This run uses the ASAP7 PDK with modified .lib files. The gates' delay, capacitance and power values were changed, so the results differ from those of the original ASAP7. The other PDK files (.lef, .gds, wire RC) are unchanged.

--- src/rtl/pop_sequence_controller.sv ---
// Pump/dark/probe/gap sequencer for pump-optical-pumping runs.
// Each phase lasts a fixed number of ticks, and runs repeat REPEAT times (0 = forever).
module pop_sequence_controller #(
  parameter logic [15:0] PUMP_TICKS  = 16'd40,
  parameter logic [15:0] DARK_TICKS  = 16'd100,
  parameter logic [15:0] PROBE_TICKS = 16'd20,
  parameter logic [15:0] GAP_TICKS   = 16'd10,
  parameter logic [7:0]  REPEAT      = 8'd0
) (
  input  logic       clk,
  input  logic       reset,
  input  logic       tick,
  input  logic       start,
  input  logic       stop,
  output logic [2:0] state,
  output logic       pump_gate,
  output logic       probe_gate,
  output logic       busy,
  output logic       done,
  output logic [7:0] cycle_count
);

  typedef enum logic [2:0] {
    IDLE  = 3'd0,
    PUMP  = 3'd1,
    DARK  = 3'd2,
    PROBE = 3'd3,
    GAP   = 3'd4
  } state_t;

  // Terminal counter value per phase; a dwell of 0 behaves like a dwell of 1.
  localparam logic [15:0] PUMP_LAST  = (PUMP_TICKS  == 16'd0) ? 16'd0 : PUMP_TICKS  - 16'd1;
  localparam logic [15:0] DARK_LAST  = (DARK_TICKS  == 16'd0) ? 16'd0 : DARK_TICKS  - 16'd1;
  localparam logic [15:0] PROBE_LAST = (PROBE_TICKS == 16'd0) ? 16'd0 : PROBE_TICKS - 16'd1;
  localparam logic [15:0] GAP_LAST   = (GAP_TICKS   == 16'd0) ? 16'd0 : GAP_TICKS   - 16'd1;

  function automatic logic [15:0] last_count(input state_t s);
    case (s)
      PUMP:    return PUMP_LAST;
      DARK:    return DARK_LAST;
      PROBE:   return PROBE_LAST;
      GAP:     return GAP_LAST;
      default: return 16'd0;
    endcase
  endfunction

  state_t      r_state;
  logic [15:0] r_cnt;
  logic [7:0]  r_cycle;
  logic        r_pump;
  logic        r_probe;
  logic        r_busy;
  logic        r_done;

  state_t      w_nxt_state;
  logic [15:0] w_nxt_cnt;
  logic [7:0]  w_nxt_cycle;
  logic        w_done;
  logic [7:0]  w_cyc_inc;
  logic        w_phase_end;

  assign w_cyc_inc   = r_cycle + 8'd1;
  assign w_phase_end = tick && (r_cnt == last_count(r_state));

  always_comb begin
    w_nxt_state = r_state;
    w_nxt_cnt   = r_cnt;
    w_nxt_cycle = r_cycle;
    w_done      = 1'b0;
    case (r_state)
      IDLE: begin
        if (start && !stop) begin
          w_nxt_state = PUMP;
          w_nxt_cnt   = 16'd0;
          w_nxt_cycle = 8'd0;
        end
      end
      PUMP, DARK, PROBE, GAP: begin
        // Abort wins over everything, including the final GAP exit.
        if (stop) begin
          w_nxt_state = IDLE;
          w_nxt_cnt   = 16'd0;
        end else if (w_phase_end) begin
          w_nxt_cnt = 16'd0;
          case (r_state)
            PUMP:  w_nxt_state = DARK;
            DARK:  w_nxt_state = PROBE;
            PROBE: w_nxt_state = GAP;
            default: begin
              w_nxt_cycle = w_cyc_inc;
              if ((REPEAT != 8'd0) && (w_cyc_inc == REPEAT)) begin
                w_nxt_state = IDLE;
                w_done      = 1'b1;
              end else begin
                w_nxt_state = PUMP;
              end
            end
          endcase
        end else if (tick) begin
          w_nxt_cnt = r_cnt + 16'd1;
        end
      end
      default: begin
        w_nxt_state = IDLE;
        w_nxt_cnt   = 16'd0;
      end
    endcase
  end

  // Outputs are decoded from the next state so they switch on the same edge as state.
  always_ff @(posedge clk) begin
    if (reset) begin
      r_state <= IDLE;
      r_cnt   <= 16'd0;
      r_cycle <= 8'd0;
      r_pump  <= 1'b0;
      r_probe <= 1'b0;
      r_busy  <= 1'b0;
      r_done  <= 1'b0;
    end else begin
      r_state <= w_nxt_state;
      r_cnt   <= w_nxt_cnt;
      r_cycle <= w_nxt_cycle;
      r_pump  <= (w_nxt_state == PUMP);
      r_probe <= (w_nxt_state == PROBE);
      r_busy  <= (w_nxt_state != IDLE);
      r_done  <= w_done;
    end
  end

  assign state       = r_state;
  assign pump_gate   = r_pump;
  assign probe_gate  = r_probe;
  assign busy        = r_busy;
  assign done        = r_done;
  assign cycle_count = r_cycle;

endmodule

--- config.mk ---
export PLATFORM = asap7
export DESIGN_NAME = pop_sequence_controller
export DESIGN_NICKNAME = d
export VERILOG_FILES = /design/src/rtl/pop_sequence_controller.sv
export SDC_FILE = /design/constraint.sdc
export NUM_CORES = 1
export LEC_CHECK = 0
export BUFFER_PORTS_ARGS = -buffer_cell BUFx3_ASAP7_75t_R
export CORE_MARGIN = 1.2
export CORE_UTILIZATION = 40
export CORNER = TC
export DETAILED_ROUTE_END_ITERATION = 7
export SLEW_MARGIN = 30
export SYNTH_ARGS = -nofsm -noshare
export SYNTH_HDL_FRONTEND = slang
export SYNTH_SLANG_ARGS = --single-unit
export TC_NLDM_LIB_FILES = /design/modified/asap7sc7p5t_AO_RVT_TT_nldm_211120.lib /design/modified/asap7sc7p5t_INVBUF_RVT_TT_nldm_220122.lib /design/modified/asap7sc7p5t_OA_RVT_TT_nldm_211120.lib /design/modified/asap7sc7p5t_SIMPLE_RVT_TT_nldm_211120.lib /design/modified/asap7sc7p5t_SEQ_RVT_TT_nldm_220123.lib
--- constraint.sdc ---
# times in ps, capacitances in fF
create_clock -name clk -period 470 [get_ports clk]
set_input_delay 117.5 -clock clk [delete_from_list [all_inputs] [get_ports clk]]
set_output_delay 117.5 -clock clk [all_outputs]
set_load 5 [all_outputs]
--- asap7_excerpts/config.mk ---
# From asap7/config.mk (excerpt)
# A value set with ?= is a default, which the design's own settings replace.
export DONT_USE_CELLS          = *x1p*_ASAP7* *xp*_ASAP7*
export DONT_USE_CELLS          += SDF* ICG*
export MIN_ROUTING_LAYER       ?= M2
export MIN_CLK_ROUTING_LAYER   ?= M4
export MAX_ROUTING_LAYER       ?= M7
--- asap7_excerpts/tech.lef ---
# From asap7/lef/asap7_tech_1x_201209.lef (excerpt)
LAYER M1
  TYPE ROUTING ;
  DIRECTION VERTICAL ;
  PITCH 0.036 ;
  WIDTH 0.018 ;
END M1
LAYER M2
  TYPE ROUTING ;
  DIRECTION HORIZONTAL ;
  WIDTH 0.018 ;
  PITCH 0.045 0.036 ;
END M2
LAYER M3
  TYPE ROUTING ;
  DIRECTION VERTICAL ;
  PITCH 0.036 ;
  WIDTH 0.018 ;
END M3
LAYER M4
  TYPE ROUTING ;
  DIRECTION HORIZONTAL ;
  PITCH 0.048 ;
  WIDTH 0.024 ;
END M4
LAYER M5
  TYPE ROUTING ;
  DIRECTION VERTICAL ;
  PITCH 0.048 ;
  WIDTH 0.024 ;
END M5
LAYER M6
  TYPE ROUTING ;
  DIRECTION HORIZONTAL ;
  PITCH 0.064 ;
  WIDTH 0.032 ;
END M6
LAYER M7
  TYPE ROUTING ;
  DIRECTION VERTICAL ;
  PITCH 0.064 ;
  WIDTH 0.032 ;
  TYPE ROUTING ;
  DIRECTION VERTICAL ;
END M7
# From asap7/lef/asap7sc7p5t_28_R_1x_220121a.lef (excerpt)
SITE asap7sc7p5t
  CLASS CORE ;
  SIZE 0.054 BY 0.270 ;
END asap7sc7p5t
--- asap7_excerpts/setRC.tcl ---
# From asap7/setRC.tcl (excerpt)
# Resistance in kohm and capacitance in fF, per um of wire. Final timing uses extracted values instead.
set_layer_rc -layer M2 -resistance 4.62311E-02 -capacitance 1.84542E-01
set_layer_rc -layer M3 -resistance 3.63251E-02 -capacitance 1.53955E-01
set_layer_rc -layer M4 -resistance 2.03083E-02 -capacitance 1.89434E-01
set_layer_rc -layer M5 -resistance 1.93005E-02 -capacitance 1.71593E-01
set_layer_rc -layer M6 -resistance 1.18619E-02 -capacitance 1.76146E-01
set_layer_rc -layer M7 -resistance 1.25311E-02 -capacitance 1.47030E-01
set_wire_rc -signal -resistance 3.23151E-02 -capacitance 1.73323E-01
set_wire_rc -clock -resistance 5.13971E-02 -capacitance 1.44549E-01
--- asap7_excerpts/modified/cells.lib ---
/* modified .lib: these are not the original PDK's values */
/* Excerpt of the modified library that the flow read. It holds, for a selection of cell families,
   the type with the most instances after synthesis (run 1). Some cells of the worst setup path
   after synthesis (run 1) are included. Delay tables are given for some arcs of that path, cut to
   the rows and columns near its slews and loads. Where several tables fit an arc's edges, the
   slowest sets its delay; tables that set no delay on this path are left out. Further tables are
   examples, with their first few index points only. Units and nominal conditions, the same in each
   file, are given once. Other cells, attributes and tables are omitted. */
/* /design/modified/asap7sc7p5t_AO_RVT_TT_nldm_211120.lib (modified) */
library (asap7sc7p5t_AO_RVT_TT_nldm_211120) {
  delay_model : table_lookup;
  capacitive_load_unit (1,ff);
  leakage_power_unit : "1pW";
  time_unit : "1ps";
  voltage_unit : "1V";
  nom_voltage : 0.7;
  lu_table_template (delay_template_7x7_x1) {
    variable_1 : input_net_transition;
    variable_2 : total_output_net_capacitance;
  }
  cell (AO21x1_ASAP7_75t_R) {
    area : 0.08748;
    leakage_power () {
      value : 149.24;
    }
    pin (Y) {
      direction : output;
      function : "(A1 * A2) + (B)";
      timing () {
        related_pin : "A1";
        timing_sense : positive_unate;
        timing_type : combinational;
        cell_rise (delay_template_7x7_x1) {
          index_1 ("5, 10");
          index_2 ("0.72, 1.44, 2.88");
          values ( \
            "11.6117, 13.8907, 18.032", \
            "12.3832, 14.6612, 18.7987" \
          );
        }
      }
    }
    pin (A1) {
      direction : input;
      capacitance : 0.656109;
    }
    pin (A2) {
      direction : input;
      capacitance : 0.672624;
    }
    pin (B) {
      direction : input;
      capacitance : 0.67347;
    }
  }
}
/* /design/modified/asap7sc7p5t_INVBUF_RVT_TT_nldm_220122.lib (modified) */
library (asap7sc7p5t_INVBUF_RVT_TT_nldm_211120) {
  lu_table_template (delay_template_7x7_x1) {
    variable_1 : input_net_transition;
    variable_2 : total_output_net_capacitance;
  }
  power_lut_template (power_template_7x7_x1) {
    variable_1 : input_transition_time;
    variable_2 : total_output_net_capacitance;
  }
  cell (BUFx2_ASAP7_75t_R) {
    area : 0.0729;
    leakage_power () {
      value : 84.5841;
    }
    pin (Y) {
      direction : output;
      function : "A";
    }
    pin (A) {
      direction : input;
      capacitance : 0.731962;
    }
  }
  cell (BUFx6f_ASAP7_75t_R) {
    area : 0.1458;
    pin (Y) {
      direction : output;
      function : "A";
      timing () {
        related_pin : "A";
        timing_sense : positive_unate;
        timing_type : combinational;
        cell_fall (delay_template_7x7_x1) {
          index_1 ("20, 40, 80");
          index_2 ("2.88, 5.76, 11.52, 23.04");
          values ( \
            "21.473, 23.7137, 27.5192, 34.2917", \
            "27.5464, 29.8983, 33.836, 40.6641", \
            "35.9343, 38.4944, 42.5964, 49.6014" \
          );
        }
      }
    }
    pin (A) {
      direction : input;
      capacitance : 1.64793;
    }
  }
  cell (INVx1_ASAP7_75t_R) {
    area : 0.04374;
    leakage_power () {
      value : 30.6953;
    }
    pin (Y) {
      direction : output;
      function : "!A";
      timing () {
        related_pin : "A";
        timing_sense : negative_unate;
        timing_type : combinational;
        cell_rise (delay_template_7x7_x1) {
          index_1 ("5, 10, 20");
          index_2 ("0.72, 1.44, 2.88");
          values ( \
            "4.76593, 6.79046, 10.7471", \
            "6.00256, 8.01497, 11.9459", \
            "7.99931, 10.5353, 14.6036" \
          );
        }
      }
      internal_power () {
        related_pin : "A";
        rise_power (power_template_7x7_x1) {
          index_1 ("5, 10, 20");
          index_2 ("0.72, 1.44");
          values ( \
            "0.0851032, 0.0873299", \
            "0.0813659, 0.0834666", \
            "0.0800555, 0.0813834" \
          );
        }
      }
    }
    pin (A) {
      direction : input;
      capacitance : 0.812106;
    }
  }
}
/* /design/modified/asap7sc7p5t_OA_RVT_TT_nldm_211120.lib (modified) */
library (asap7sc7p5t_OA_RVT_TT_nldm_211120) {
  lu_table_template (delay_template_7x7_x1) {
    variable_1 : input_net_transition;
    variable_2 : total_output_net_capacitance;
  }
  cell (OA211x2_ASAP7_75t_R) {
    area : 0.11664;
    pin (Y) {
      direction : output;
      function : "(A1 * B * C) + (A2 * B * C)";
      timing () {
        related_pin : "B";
        timing_sense : positive_unate;
        timing_type : combinational;
        when : "(A1 * !A2 * C)";
        cell_rise (delay_template_7x7_x1) {
          index_1 ("5, 10, 20, 40");
          index_2 ("1.44, 2.88");
          values ( \
            "25.2689, 29.1664", \
            "26.47, 30.3635", \
            "28.7183, 32.6099", \
            "33.1587, 36.9786" \
          );
        }
      }
    }
    pin (A1) {
      direction : input;
      capacitance : 0.658924;
    }
    pin (A2) {
      direction : input;
      capacitance : 0.697826;
    }
    pin (B) {
      direction : input;
      capacitance : 0.531646;
    }
    pin (C) {
      direction : input;
      capacitance : 0.546013;
    }
  }
  cell (OA21x2_ASAP7_75t_R) {
    area : 0.10206;
    leakage_power () {
      value : 106.693;
    }
    pin (Y) {
      direction : output;
      function : "(A1 * B) + (A2 * B)";
    }
    pin (A1) {
      direction : input;
      capacitance : 0.748823;
    }
    pin (A2) {
      direction : input;
      capacitance : 0.789603;
    }
    pin (B) {
      direction : input;
      capacitance : 0.773083;
    }
  }
}
/* /design/modified/asap7sc7p5t_SIMPLE_RVT_TT_nldm_211120.lib (modified) */
library (asap7sc7p5t_SIMPLE_RVT_TT_nldm_211120) {
  lu_table_template (delay_template_7x7_x1) {
    variable_1 : input_net_transition;
    variable_2 : total_output_net_capacitance;
  }
  power_lut_template (power_template_7x7_x1) {
    variable_1 : input_transition_time;
    variable_2 : total_output_net_capacitance;
  }
  cell (AND3x1_ASAP7_75t_R) {
    area : 0.08748;
    leakage_power () {
      value : 81.6156;
    }
    pin (Y) {
      direction : output;
      function : "(A * B * C)";
      timing () {
        related_pin : "A";
        timing_sense : positive_unate;
        timing_type : combinational;
        cell_rise (delay_template_7x7_x1) {
          index_1 ("5, 10, 20");
          index_2 ("0.72, 1.44, 2.88");
          values ( \
            "15.1132, 17.7231, 22.1864", \
            "16.0073, 18.6498, 23.0619", \
            "17.9849, 20.5514, 25.007" \
          );
        }
      }
      internal_power () {
        related_pin : "C";
        rise_power (power_template_7x7_x1) {
          index_1 ("5, 10");
          index_2 ("0.72, 1.44, 2.88");
          values ( \
            "0.0557669, 0.0581995, 0.0608142", \
            "0.053933, 0.0562542, 0.0588845" \
          );
        }
      }
    }
    pin (A) {
      direction : input;
      capacitance : 0.91412;
    }
    pin (B) {
      direction : input;
      capacitance : 0.857173;
    }
    pin (C) {
      direction : input;
      capacitance : 0.856049;
    }
  }
  cell (NAND2x1_ASAP7_75t_R) {
    area : 0.08748;
    leakage_power () {
      value : 94.8849;
    }
    pin (Y) {
      direction : output;
      function : "(!A) + (!B)";
      timing () {
        related_pin : "B";
        timing_sense : negative_unate;
        timing_type : combinational;
        cell_rise (delay_template_7x7_x1) {
          index_1 ("20, 40");
          index_2 ("0.72, 1.44, 2.88");
          values ( \
            "11.046, 13.9273, 18.8007", \
            "14.754, 18.6852, 24.8055" \
          );
        }
      }
    }
    pin (A) {
      direction : input;
      capacitance : 1.28724;
    }
    pin (B) {
      direction : input;
      capacitance : 1.28743;
    }
  }
  cell (NOR2x1_ASAP7_75t_R) {
    area : 0.08748;
    leakage_power () {
      value : 68.9328;
    }
    pin (Y) {
      direction : output;
      function : "(!A * !B)";
      timing () {
        related_pin : "A";
        timing_sense : negative_unate;
        timing_type : combinational;
        cell_rise (delay_template_7x7_x1) {
          index_1 ("5, 10, 20");
          index_2 ("0.72, 1.44, 2.88");
          values ( \
            "5.7926, 7.54369, 10.9934", \
            "6.73104, 8.49596, 11.9636", \
            "8.22103, 10.1849, 13.6711" \
          );
        }
      }
    }
    pin (A) {
      direction : input;
      capacitance : 1.29175;
    }
    pin (B) {
      direction : input;
      capacitance : 1.31216;
    }
  }
  cell (OR3x1_ASAP7_75t_R) {
    area : 0.08748;
    leakage_power () {
      value : 69.1505;
    }
    pin (Y) {
      direction : output;
      function : "(A) + (B) + (C)";
    }
    pin (A) {
      direction : input;
      capacitance : 0.839943;
    }
    pin (B) {
      direction : input;
      capacitance : 0.785348;
    }
    pin (C) {
      direction : input;
      capacitance : 0.785754;
    }
  }
  cell (OR4x2_ASAP7_75t_R) {
    area : 0.11664;
    pin (Y) {
      direction : output;
      function : "(A) + (B) + (C) + (D)";
      timing () {
        related_pin : "A";
        timing_sense : positive_unate;
        timing_type : combinational;
        cell_fall (delay_template_7x7_x1) {
          index_1 ("5, 10, 20");
          index_2 ("1.44, 2.88, 5.76");
          values ( \
            "43.4861, 48.5281, 56.4507", \
            "44.3678, 49.4117, 57.3178", \
            "46.7244, 51.7587, 59.6873" \
          );
        }
      }
    }
    pin (A) {
      direction : input;
      capacitance : 0.843838;
    }
    pin (B) {
      direction : input;
      capacitance : 0.783239;
    }
    pin (C) {
      direction : input;
      capacitance : 0.77862;
    }
    pin (D) {
      direction : input;
      capacitance : 0.803348;
    }
  }
  cell (TIELOx1_ASAP7_75t_R) {
    area : 0.04374;
    leakage_power () {
      value : 1.25825;
    }
    pin (L) {
      direction : output;
      function : "0";
    }
  }
  cell (XNOR2x2_ASAP7_75t_R) {
    area : 0.16038;
    leakage_power () {
      value : 160.845;
    }
    pin (Y) {
      direction : output;
      function : "(A * B) + (!A * !B)";
      timing () {
        related_pin : "A";
        timing_sense : positive_unate;
        timing_type : combinational;
        when : "B";
        cell_rise (delay_template_7x7_x1) {
          index_1 ("5, 10");
          index_2 ("1.44, 2.88");
          values ( \
            "18.769, 21.9366", \
            "19.7586, 22.9258" \
          );
        }
      }
    }
    pin (A) {
      direction : input;
      capacitance : 1.48816;
    }
    pin (B) {
      direction : input;
      capacitance : 1.43873;
    }
  }
}
/* /design/modified/asap7sc7p5t_SEQ_RVT_TT_nldm_220123.lib (modified) */
library (asap7sc7p5t_SEQ_RVT_TT_nldm_220123) {
  lu_table_template (delay_template_7x7) {
    variable_1 : input_net_transition;
    variable_2 : total_output_net_capacitance;
  }
  power_lut_template (passive_power_template_7x1) {
    variable_1 : input_transition_time;
  }
  cell (DFFHQNx1_ASAP7_75t_R) {
    area : 0.2916;
    leakage_power () {
      value : 190.682;
    }
    pin (QN) {
      direction : output;
      function : "IQN";
      timing () {
        related_pin : "CLK";
        timing_sense : non_unate;
        timing_type : rising_edge;
        cell_fall (delay_template_7x7) {
          index_1 ("5, 10");
          index_2 ("1.44, 2.88, 5.76");
          values ( \
            "44.0473, 51.2821, 62.0929", \
            "45.5589, 52.7943, 63.6055" \
          );
        }
      }
    }
    pin (CLK) {
      direction : input;
      capacitance : 0.583925;
      internal_power () {
        when : "(!D * !QN)";
        fall_power (passive_power_template_7x1) {
          index_1 ("5, 10");
          values ( \
            "0.390209, 0.387875" \
          );
        }
      }
    }
    pin (D) {
      direction : input;
      capacitance : 0.687351;
    }
    ff (IQN,IQNN) {
      clocked_on : "CLK";
      next_state : "!D";
    }
  }
}
The following results are with the modified .lib, not the original.
Use of the excerpt's cells after synthesis (run 1)

Instances and area:

| cell type                     | number | total area (µm²) |
|---|---|---|
| DFFHQNx1                      | 30     | 8.748 |
| INVx1                         | 29     | 1.268 |
| AND3x1                        | 19     | 1.662 |
| AO21x1                        | 12     | 1.050 |
| NAND2x1                       | 12     | 1.050 |
| OR3x1                         | 12     | 1.050 |
| OA21x2                        | 10     | 1.021 |
| BUFx2                         | 7      | 0.510 |
| OA211x2                       | 6      | 0.700 |
| NOR2x1                        | 5      | 0.437 |
| XNOR2x2                       | 4      | 0.642 |
| OR4x2                         | 2      | 0.233 |
| BUFx6f                        | 1      | 0.146 |
| TIELOx1                       | 1      | 0.044 |
| types not in the excerpt (20) | 68     | 7.902 |
| total                         | 218    | 26.463 |

Slew, load and delay along the worst setup path after synthesis (run 1)

OpenSTA, ideal clock, no wires.

Path kind: flip-flop to flip-flop
Clock arrival at the launching flip-flop: 0.0 ps

Arcs:

| cell type | pins      | edges        | slew at the input (ps) | output load (fF) | arc delay (ps) |
|---|---|---|---|---|---|
| DFFHQNx1  | CLK -> QN | rise -> fall | 0.0                    | 1.65             | 43.6 |
| BUFx6f    | A -> Y    | fall -> fall | 23.0                   | 8.02             | 26.1 |
| OR4x2     | A -> Y    | fall -> fall | 14.2                   | 4.22             | 54.1 |
| OR5x1     | D -> Y    | fall -> fall | 29.3                   | 2.32             | 62.6 |
| OR4x2     | D -> Y    | fall -> fall | 29.9                   | 5.17             | 64.9 |
| OR3x1     | C -> Y    | fall -> fall | 32.8                   | 2.12             | 42.8 |
| NAND2x1   | B -> Y    | fall -> rise | 23.4                   | 0.53             | 10.9 |
| OA211x2   | B -> Y    | rise -> rise | 14.2                   | 0.69             | 25.4 |

Arrival: 330.2 ps
Data required time: 452.5 ps
Path slack: 122.3 ps

The following results are with the modified .lib, not the original.
==> flow_metrics.py, run 1 <==
metrics = {
    "outcome": {
        "status": "complete, no violations",
    },
    "grt": {
        "grt_max_degree": 15,
        "first_global_vias": 1824,
        "gr-total-overflow": 0,
        "grt_pass1_wl_um": 796,
        "grt_usage": 0.05457,
    },
    "detailed_routing": {
        "via_count": 1938,
        "wl_m4_um": 37,
        "wl_per_cell_um": 1.668,
        "drtIter0Drc": 25,
        "routed_via_density": 6.637,
        "routed-wl-m3_um": 229,
        "ant_nets": 0,
        "dr.pass1.iters": 2,
        "drc": 0,
        "wl_m2_um": 208,
        "wl_um": 487,
    },
    "setup_path": {
        "reg2reg_slack_ps": 81,
        "crit_arrival_ps": 434,
        "crit_path_end_kind": "flip-flop",
        "critPathMaxFanout": 12,
        "worstPathRequired_ps": 514,
        "criticalPathCategory": "reg2reg",
        "cp-start-kind": "flip-flop",
    },
    "synthesis": {
        "ys_types": 34,
        "netlist_area_um2": 26.46,
        "yosysWarnings": 1,
        "ys_seq_elements": 30,
        "yosysSeqAreaShare": 0.3306,
        "synth_nets": 223,
        "synthCells": 218,
        "avgSynthCellArea_um2": 0.1214,
    },
    "final_layout": {
        "drive_above_1_share": 0.3291,
        "final_cell_area_um2": 29.48,
        "n_antenna_cell": 0,
        "fin_nets": 238,
        "fin_util": 0.4679,
        "area_delta_synth_final_pct": 11.40,
        "layout.cells.non_filler": 292,
        "final_cell_mix": "DFFHQNx1 (30), INVx1 (29), AND3x1 (19), BUFx3 (19), AND2x2 (15)",
        "layout_commonest_cell": "DFFHQNx1",
    },
    "placed_design": {
        "dp.cells": 284,
        "hpwl_um": 364.1,
        "port_buffers": 18,
        "place_congestion": 0.5701,
        "post_dp_cell_area_um2": 28.90,
    },
    "pwr": {
        "sw_frac_of_total": 0.3920,
        "p_comb_frac": 0.169,
        "switchingPower_mw": 0.04678,
        "pwr-share-seq": 0.439,
        "p_clk_frac": 0.392,
        "power.internal_mw": 0.07252,
        "p_leak_nw": 22.17,
        "power.total_mw": 0.1193,
        "p_per_area_nw_per_um2": 4048,
        "peakVddDrop_v": 0.001345,
    },
    "clock_network": {
        "clkSinkCount": 30,
        "holdBufCountCts": 0,
        "cts.htree.levels": 2,
        "postCtsSetupBuffers": 0,
        "clk_path_buf_depth": 2,
        "numCtsBuffers": 5,
        "ctsRootBufferMaster": "BUFx2",
        "cts-resized-gates": 0,
        "tritoncts": "done",
        "clock_latency_ps": 57,
        "path_clk_slew_ps": 38,
    },
    "floorplanning": {
        "die_h_um": 10.53,
        "coreArea_um2": 63.00,
        "die_w_um": 10.53,
        "std_cell_rows": 29,
        "initial_core_util": 0.4200,
        "die_area_um2": 110.9,
        "io_pins": 20,
    },
    "timing": {
        "post-route-period-util": 0.8286,
        "finClkSkew_ps": 6.984,
        "setup_violations": 0,
        "maxSlewViolCount": 0,
        "fin_tns_setup_ps": 0,
        "rsz0062_at_grt": "false",
        "post-route-min-period_ps": 389.5,
        "worstMarginPinSlew_ps": 89.69,
        "slew_headroom": 0.7197,
        "fmax_ghz": 2.568,
        "hold_violations": 0,
    },
    "job": {
        "drv_cap": 0,
    },
    "min_path": {
        "hold_path_class": "reg2reg",
    },
}
-- registers in the layout, summed over array words and instances (netlist names) --
register / count
busy: 1
cycle_count: 8
pump_gate: 1
state: 3
r_cnt: 16
probe_gate: 1
-- through the flow --
stage	hold slack, ps	setup WS (ps)
2_1_floorplan	47.35	122.3
3_3_place_gp	49.28	85.91
3_5_place_dp	49.43	83.22
4_1_cts	47.64	79.90
5_1_grt	48.24	69.06
6_report	47.40	80.54
-- final cells by class --
cell class                 instances  area, um2
fill                             334      33.52
multi-input combinational        147      15.48
sequential                        30      8.748
tap                               58      1.691
timing repair buffer              19      1.662
inverter                          29      1.268
clock buffer                       7     0.5103
clock inverter                     1    0.07290
tie                                1    0.04374
-- synth_stat cells --
cell type   n  area (um2)
OAI21x1     8      0.9331
NOR2x1      5      0.4374
XNOR2x2     4      0.6415
AND4x1      9      0.9185
BUFx2       7      0.5103
AOI211x1    1      0.1750
NAND3x1     1      0.1604
OA211x2     6      0.6998
AO221x1     1      0.1458
AO22x1      1      0.1312
OR4x2       2      0.2333
XOR2x2      3      0.4811
BUFx6f      1      0.1458
OR2x2       3      0.2624
AND2x2     15       1.312
AO211x2     1      0.2333
DFFHQNx1   30       8.748
OA21x2     10       1.021
AO31x2      3      0.6998
OA31x2      1      0.2187
AO21x1     12       1.050
AND3x1     19       1.662
BUFx3       3      0.2624
NAND2x1    12       1.050
INVx1      29       1.268
OR3x1      12       1.050
OR4x1       7      0.7144
AO32x1      1      0.1166
OR5x1       2      0.2333
AOI21x1     5      0.5832
AND5x1      1      0.1166
TIELOx1     1     0.04374
AND3x2      1      0.1021
OR3x2       1      0.1021
-- worst max-delay path, cell delays in order (launching register included) --
cell,delay (ps)
DFFHQNx1,77
INVx1,47
XNOR2x2,47
AO32x1,50
OR4x2,72
OR3x1,44
NAND2x1,12
OA211x2,26
-- power groups by stage --
stage,combinational (mW),sequential [mW],clock [mW]
floorplan,0.0185,0.0540,0
global route,0.0211,0.0524,0.0504
CTS,0.0203,0.0524,0.0478
global placement,0.0203,0.0547,0
finish,0.0202,0.0524,0.0468
detailed placement,0.0202,0.0547,0
-- logic make-up (layout without fill, tap and decap cells) --
family | Yosys count | in the layout | share of synthesized area
xor+xnor | 7 | 7 | 0.04242
buf+inv | 40 | 56 | 0.08264
simple gates | 90 | 90 | 0.3157
compound gates | 50 | 50 | 0.2270
other cells | 1 | 1 | 0.001653
flops | 30 | 30 | 0.3306
-- final timing paths --
path | endpoint | from | depth (start not counted)
setup reg to reg | r_cnt[13]$_SDFFE_PP0P_ | state[2]$_SDFF_PP0_ | 7
setup / recovery | r_cnt[13]$_SDFFE_PP0P_ | state[2]$_SDFF_PP0_ | 7
hold reg to reg | cycle_count[6]$_SDFFE_PP0P_ | cycle_count[6]$_SDFFE_PP0P_ | 1
hold / removal | cycle_count[6]$_SDFFE_PP0P_ | cycle_count[6]$_SDFFE_PP0P_ | 1
-- layer usage --
layer  vias up  share of wire  GRT usage
M2        1036           0.43     0.1250
M3          99           0.47     0.1058
M4          16          0.076    0.01900
M5           0          0.025    0.01516
M7           -              0          0
M6           0              0          0
M1         787              -          -
No activity file was read; power rests on OpenSTA's default activity.
==> inputs of run 2 (changes only) <==
==> constraint.sdc (replaced) <==
# times in ps, capacitances in fF
create_clock -name clk -period 370 [get_ports clk]
set_input_delay 92.5 -clock clk [delete_from_list [all_inputs] [get_ports clk]]
set_output_delay 92.5 -clock clk [all_outputs]
set_load 5 [all_outputs]
The following results are with the modified .lib, not the original.
==> run 2 against run 1 <==
Via count grew 2.0%. Highest routed layer unchanged. Wire length grew 1.2%. Largest cell class unchanged. Critical endpoint is now r_cnt[15]$_SDFFE_PP0P_. Sequential cell count is the same.
==> flow_metrics.py, run 2 (same netlist as run 1, synthesis figures left out) <==
metrics = {
    "timing": {
        "slew_headroom": 0.7132,
        "fin_tns_setup_ps": 0,
        "maxSlewViolCount": 0,
        "hold_violations": 0,
        "post-route-min-period_ps": 342.1,
        "rsz0062_at_grt": "false",
        "setup_violations": 0,
        "worstMarginPinSlew_ps": 91.79,
        "finClkSkew_ps": 5.247,
        "post-route-period-util": 0.9245,
        "fmax_ghz": 2.923,
    },
    "clock_network": {
        "numCtsBuffers": 5,
        "clkSinkCount": 30,
        "clk_path_buf_depth": 2,
        "tritoncts": "done",
        "path_clk_slew_ps": 33,
        "postCtsSetupBuffers": 0,
        "cts-resized-gates": 0,
        "ctsRootBufferMaster": "BUFx2",
        "clock_latency_ps": 55,
        "holdBufCountCts": 0,
        "cts.htree.levels": 2,
    },
    "job": {
        "drv_cap": 0,
    },
    "floorplanning": {
        "die_w_um": 10.53,
        "std_cell_rows": 29,
        "initial_core_util": 0.4200,
        "die_h_um": 10.53,
        "die_area_um2": 110.9,
        "coreArea_um2": 63.00,
        "io_pins": 20,
    },
    "detailed_routing": {
        "dr.pass1.iters": 2,
        "routed_via_density": 6.587,
        "routed-wl-m3_um": 232,
        "wl_per_cell_um": 1.643,
        "drc": 0,
        "via_count": 1976,
        "wl_m2_um": 216,
        "drtIter0Drc": 33,
        "wl_um": 493,
        "ant_nets": 0,
        "wl_m4_um": 30,
    },
    "final_layout": {
        "layout_commonest_cell": "DFFHQNx1",
        "drive_above_1_share": 0.3512,
        "largest_register": "r_cnt",
        "final_cell_mix": "DFFHQNx1 (30), INVx1 (29), BUFx3 (28)",
        "largest_reg_flops": 16,
        "layout.cells.non_filler": 300,
        "final.fill_count": 364,
        "area_delta_synth_final_pct": 14.10,
        "n_antenna_cell": 0,
        "fin_nets": 247,
        "regArea_um2": 8.748,
        "multi_input_area_um2": 15.48,
    },
    "pwr": {
        "switchingPower_mw": 0.05597,
        "p_clk_frac": 0.371,
        "p_comb_frac": 0.183,
        "p_per_area_nw_per_um2": 4906,
        "peakVddDrop_v": 0.001318,
        "sw_frac_of_total": 0.3778,
        "p_leak_nw": 23.19,
        "pwr-share-seq": 0.446,
        "power.internal_mw": 0.09215,
    },
    "placed_design": {
        "port_buffers": 18,
        "place_congestion": 0.5568,
        "dp.cells": 293,
        "hpwl_um": 375.3,
    },
    "grt": {
        "grt_max_degree": 15,
        "grt_usage": 0.05563,
        "gr-total-overflow": 0,
        "first_global_vias": 1775,
        "grt_pass1_wl_um": 801,
    },
    "min_path": {
        "hold_path_class": "in2reg",
    },
    "setup_path": {
        "criticalPathCategory": "reg2reg",
        "cp-start-kind": "flip-flop",
        "worstPathRequired_ps": 413,
        "crit_arrival_ps": 385,
        "critPathMaxFanout": 5,
        "reg2reg_slack_ps": 28,
        "crit_path_end_kind": "flip-flop",
    },
    "outcome": {
        "status": "complete, no violations",
    },
}
==> run 2: cell count changes in the layout (fill, tap and decap cells not counted), sizes merged <==
cell  change
BUF       +9
INV       -1
==> run 2: power by group through the flow <==
stage	registers [mW]	logic, mW	clock network (mW)
2_1_floorplan	0.0686	0.0235	0
3_3_place_gp	0.0690	0.0271	0
3_5_place_dp	0.0690	0.0271	0
4_1_cts	0.0661	0.0272	0.0561
5_1_grt	0.0661	0.0283	0.0592
6_report	0.0661	0.0271	0.0549
==> run 2: final timing paths <==
path | from | to | cells after the start
worst min register to register | cycle_count[6]$_SDFFE_PP0P_ | cycle_count[6]$_SDFFE_PP0P_ | 1
worst max register to register | r_cnt[3]$_SDFFE_PP0P_ | r_cnt[15]$_SDFFE_PP0P_ | 6
worst min-delay path | reset | cycle_count[0]$_SDFFE_PP0P_ | 2
worst max-delay path | r_cnt[3]$_SDFFE_PP0P_ | r_cnt[15]$_SDFFE_PP0P_ | 6
==> run 2: metal layers <==
| metal | track usage | share of wire | vias to the layer above |
|---|---|---|---|
| M4 | 0.01936 | 0.061 | 17 |
| M2 | 0.1309 | 0.44 | 1060 |
| M5 | 0.01743 | 0.026 | 0 |
| M7 | 0 | 0 | - |
| M6 | 0 | 0 | 0 |
| M3 | 0.1033 | 0.47 | 95 |
| M1 | - | - | 804 |
==> run 2: layout make-up <==
type,instances,area share
Inverter,29,0.04201
Tie cell,1,0.001449
Sequential cell,30,0.2897
Timing Repair Buffer,28,0.08112
Clock buffer,7,0.01690
Tap cell,58,0.05601
Multi-Input combinational cell,147,0.5128
==> run 2: critical path, cell delays in order (launching register included) <==
cell	delay [ps]
DFFHQNx1	53
OR4x2	62
OR5x1	65
OR4x2	66
OR3x1	41
XOR2x2	30
AND2x2	13
==> run 2: stage by stage <==
| stage | worst slack, ps | area, um2 | util | hold slack [ps] | power (mW) |
|---|---|---|---|---|---|
| after CTS | 28.01 | 30.20 | 0.4793 | 46.58 | 0.1493 |
| after floorplan | 22.28 | 26.46 | - | 47.35 | 0.09211 |
| after detailed placement | 31.62 | 29.68 | 0.4712 | 49.27 | 0.09610 |
| after global routing | 19.31 | 30.20 | 0.4793 | 45.36 | 0.1536 |
| after global placement | 35.03 | 29.68 | 0.4712 | 48.92 | 0.09606 |
| final | 27.94 | 30.20 | 0.4793 | 47.92 | 0.1481 |
==> inputs of run 3 (changes only) <==
--- a/config.mk
+++ b/config.mk
@@ -10,6 +10,7 @@
 export CORE_UTILIZATION = 40
 export CORNER = TC
 export DETAILED_ROUTE_END_ITERATION = 7
+export PLACE_DENSITY_LB_ADDON = 0.08
 export SLEW_MARGIN = 30
 export SYNTH_ARGS = -nofsm -noshare
 export SYNTH_HDL_FRONTEND = slang
The following results are with the modified .lib, not the original.
==> run 3 against run 2 <==
Sequential power barely moved. Critical path type unchanged. Critical endpoint unchanged. Core utilization rose by 0.23 points. Global-route usage rose by 0.087 points. Via count fell by 2.8%. Worst hold slack got worse by 4.2 ps. Setup slack got worse by 1.3 ps. Clock power rose by 21%.
==> flow_metrics.py, run 3 (same netlist as run 1, synthesis figures left out) <==
metrics = {
    "clock_network": {
        "cts.htree.levels": 2,
        "holdBufCountCts": 0,
        "numCtsBuffers": 5,
        "clkSinkCount": 30,
        "tritoncts": "done",
        "ctsRootBufferMaster": "BUFx2",
        "clk_path_buf_depth": 2,
        "cts-resized-gates": 0,
        "postCtsSetupBuffers": 0,
        "path_clk_slew_ps": 38,
        "clock_latency_ps": 57,
    },
    "setup_path": {
        "crit_arrival_ps": 389,
        "r2r_cells": 6,
        "cp-start-kind": "flip-flop",
        "reg2reg_slack_ps": 27,
        "criticalPathCategory": "reg2reg",
        "critPathMaxFanout": 5,
        "worstPathRequired_ps": 416,
        "crit_path_end_kind": "flip-flop",
        "r2r_end": "r_cnt[15]$_SDFFE_PP0P_",
        "r2r_start": "r_cnt[3]$_SDFFE_PP0P_",
    },
    "min_path": {
        "whs_path_depth": 2,
        "min_to": "r_cnt[14]$_SDFFE_PP0P_",
        "worst_hold_startpoint": "reset",
        "hold_path_class": "in2reg",
    },
    "final_layout": {
        "final_cell_mix": "DFFHQNx1 (30), INVx1 (29), BUFx3 (26)",
        "layout.cells.non_filler": 300,
        "fin_nets": 246,
        "layout_commonest_cell": "DFFHQNx1",
        "drive_above_1_share": 0.3512,
        "n_antenna_cell": 0,
        "largest_register": "r_cnt",
        "area_delta_synth_final_pct": 14.65,
        "largest_reg_flops": 16,
    },
    "floorplanning": {
        "std_cell_rows": 29,
        "initial_core_util": 0.4200,
        "die_w_um": 10.53,
        "io_pins": 20,
        "die_area_um2": 110.9,
        "coreArea_um2": 63.00,
        "die_h_um": 10.53,
    },
    "pwr": {
        "switchingPower_mw": 0.06226,
        "sw_frac_of_total": 0.3892,
        "p_leak_nw": 23.30,
        "power.internal_mw": 0.09767,
        "p_clk_frac": 0.416,
        "p_per_area_nw_per_um2": 5272,
        "p_comb_frac": 0.173,
        "pwr-share-seq": 0.411,
        "power.total_mw": 0.1599,
        "peakVddDrop_v": 0.001706,
    },
    "detailed_routing": {
        "wl_per_cell_um": 1.620,
        "ant_nets": 0,
        "wl_um": 486,
        "wl_m4_um": 37,
        "drc": 0,
        "via_count": 1921,
        "routed-wl-m3_um": 227,
        "dr.pass1.iters": 2,
        "drtIter0Drc": 41,
        "routed_via_density": 6.403,
        "wl_m2_um": 209,
    },
    "grt": {
        "gr-total-overflow": 0,
        "first_global_vias": 1782,
        "grt_max_degree": 15,
        "grt_usage": 0.05650,
        "grt_pass1_wl_um": 811,
    },
    "timing": {
        "fin_tns_setup_ps": 0,
        "fmax_ghz": 2.913,
        "post-route-min-period_ps": 343.3,
        "hold_slack_ps": 43.68,
        "slew_headroom": 0.7185,
        "rsz0062_at_grt": "false",
        "finClkSkew_ps": 5.466,
        "fin_ws_ps": 26.69,
        "hold_violations": 0,
        "post-route-period-util": 0.9279,
        "setup_violations": 0,
        "worstMarginPinSlew_ps": 90.07,
        "maxSlewViolCount": 0,
    },
    "placed_design": {
        "hpwl_um": 376.2,
        "port_buffers": 18,
        "place_ws_ps": 31.73,
        "place_congestion": 0.5517,
        "dp.cells": 292,
    },
    "job": {
        "drv_cap": 0,
    },
    "outcome": {
        "status": "complete, no violations",
    },
}
==> run 3: worst max-delay path, cell delays in order, from the launching register on <==
cell and delay, ps:
DFFHQNx1 54, OR4x2 62, OR5x1 65, OR4x2 67, OR3x1 41, XOR2x2 30, AND2x2 13
==> run 3: how the worst max path moves through the flow <==
stage / startpoint / to / slack, ps / depth (start not counted)
after detailed placement: r_cnt[3]$_SDFFE_PP0P_ / r_cnt[13]$_SDFFE_PP0P_ / 32 / 6
after global routing: r_cnt[3]$_SDFFE_PP0P_ / r_cnt[15]$_SDFFE_PP0P_ / 22 / 6
after CTS: r_cnt[3]$_SDFFE_PP0P_ / r_cnt[15]$_SDFFE_PP0P_ / 28 / 6
after global placement: r_cnt[2]$_SDFFE_PP0P_ / r_cnt[13]$_SDFFE_PP0P_ / 35 / 6
final: r_cnt[3]$_SDFFE_PP0P_ / r_cnt[15]$_SDFFE_PP0P_ / 27 / 6
after floorplan: r_cnt[0]$_SDFFE_PP0P_ / r_cnt[13]$_SDFFE_PP0P_ / 22 / 7
==> run 3: cell type report <==
cell class / count / area, um2
Fill cell: 357 / 32.66
Multi-Input combinational cell: 147 / 15.48
Sequential cell: 30 / 8.748
Timing Repair Buffer: 27 / 2.420
Tap cell: 58 / 1.691
Inverter: 29 / 1.268
Clock buffer: 6 / 0.5395
Clock inverter: 2 / 0.1458
Tie cell: 1 / 0.04374
==> run 3: routing by layer <==
layer	vias to the layer above	global-route usage	part of all wire
M5	0	0.01516	0.025
M6	0	0	0
M3	92	0.1097	0.47
M4	15	0.01790	0.076
M2	1011	0.1310	0.43
M1	803	-	-
M7	-	0	0
==> run 3: power by group through the flow <==
| stage | Combinational, mW | Clock (mW) | Sequential (mW) |
|---|---|---|---|
| after detailed placement | 0.0278 | 0 | 0.0688 |
| final | 0.0277 | 0.0665 | 0.0658 |
| after global placement | 0.0278 | 0 | 0.0688 |
| after floorplan | 0.0235 | 0 | 0.0686 |
| after CTS | 0.0278 | 0.0678 | 0.0658 |
| after global routing | 0.0290 | 0.0702 | 0.0658 |
==> run 3: through the flow <==
| stage | instance area [um2] | util |
|---|---|---|
| after global routing | 30.34 | 0.4816 |
| after detailed placement | 29.66 | 0.4707 |
| after CTS | 30.34 | 0.4816 |
| final | 30.34 | 0.4816 |
| after global placement | 29.66 | 0.4707 |
| after floorplan | 26.46 | - |
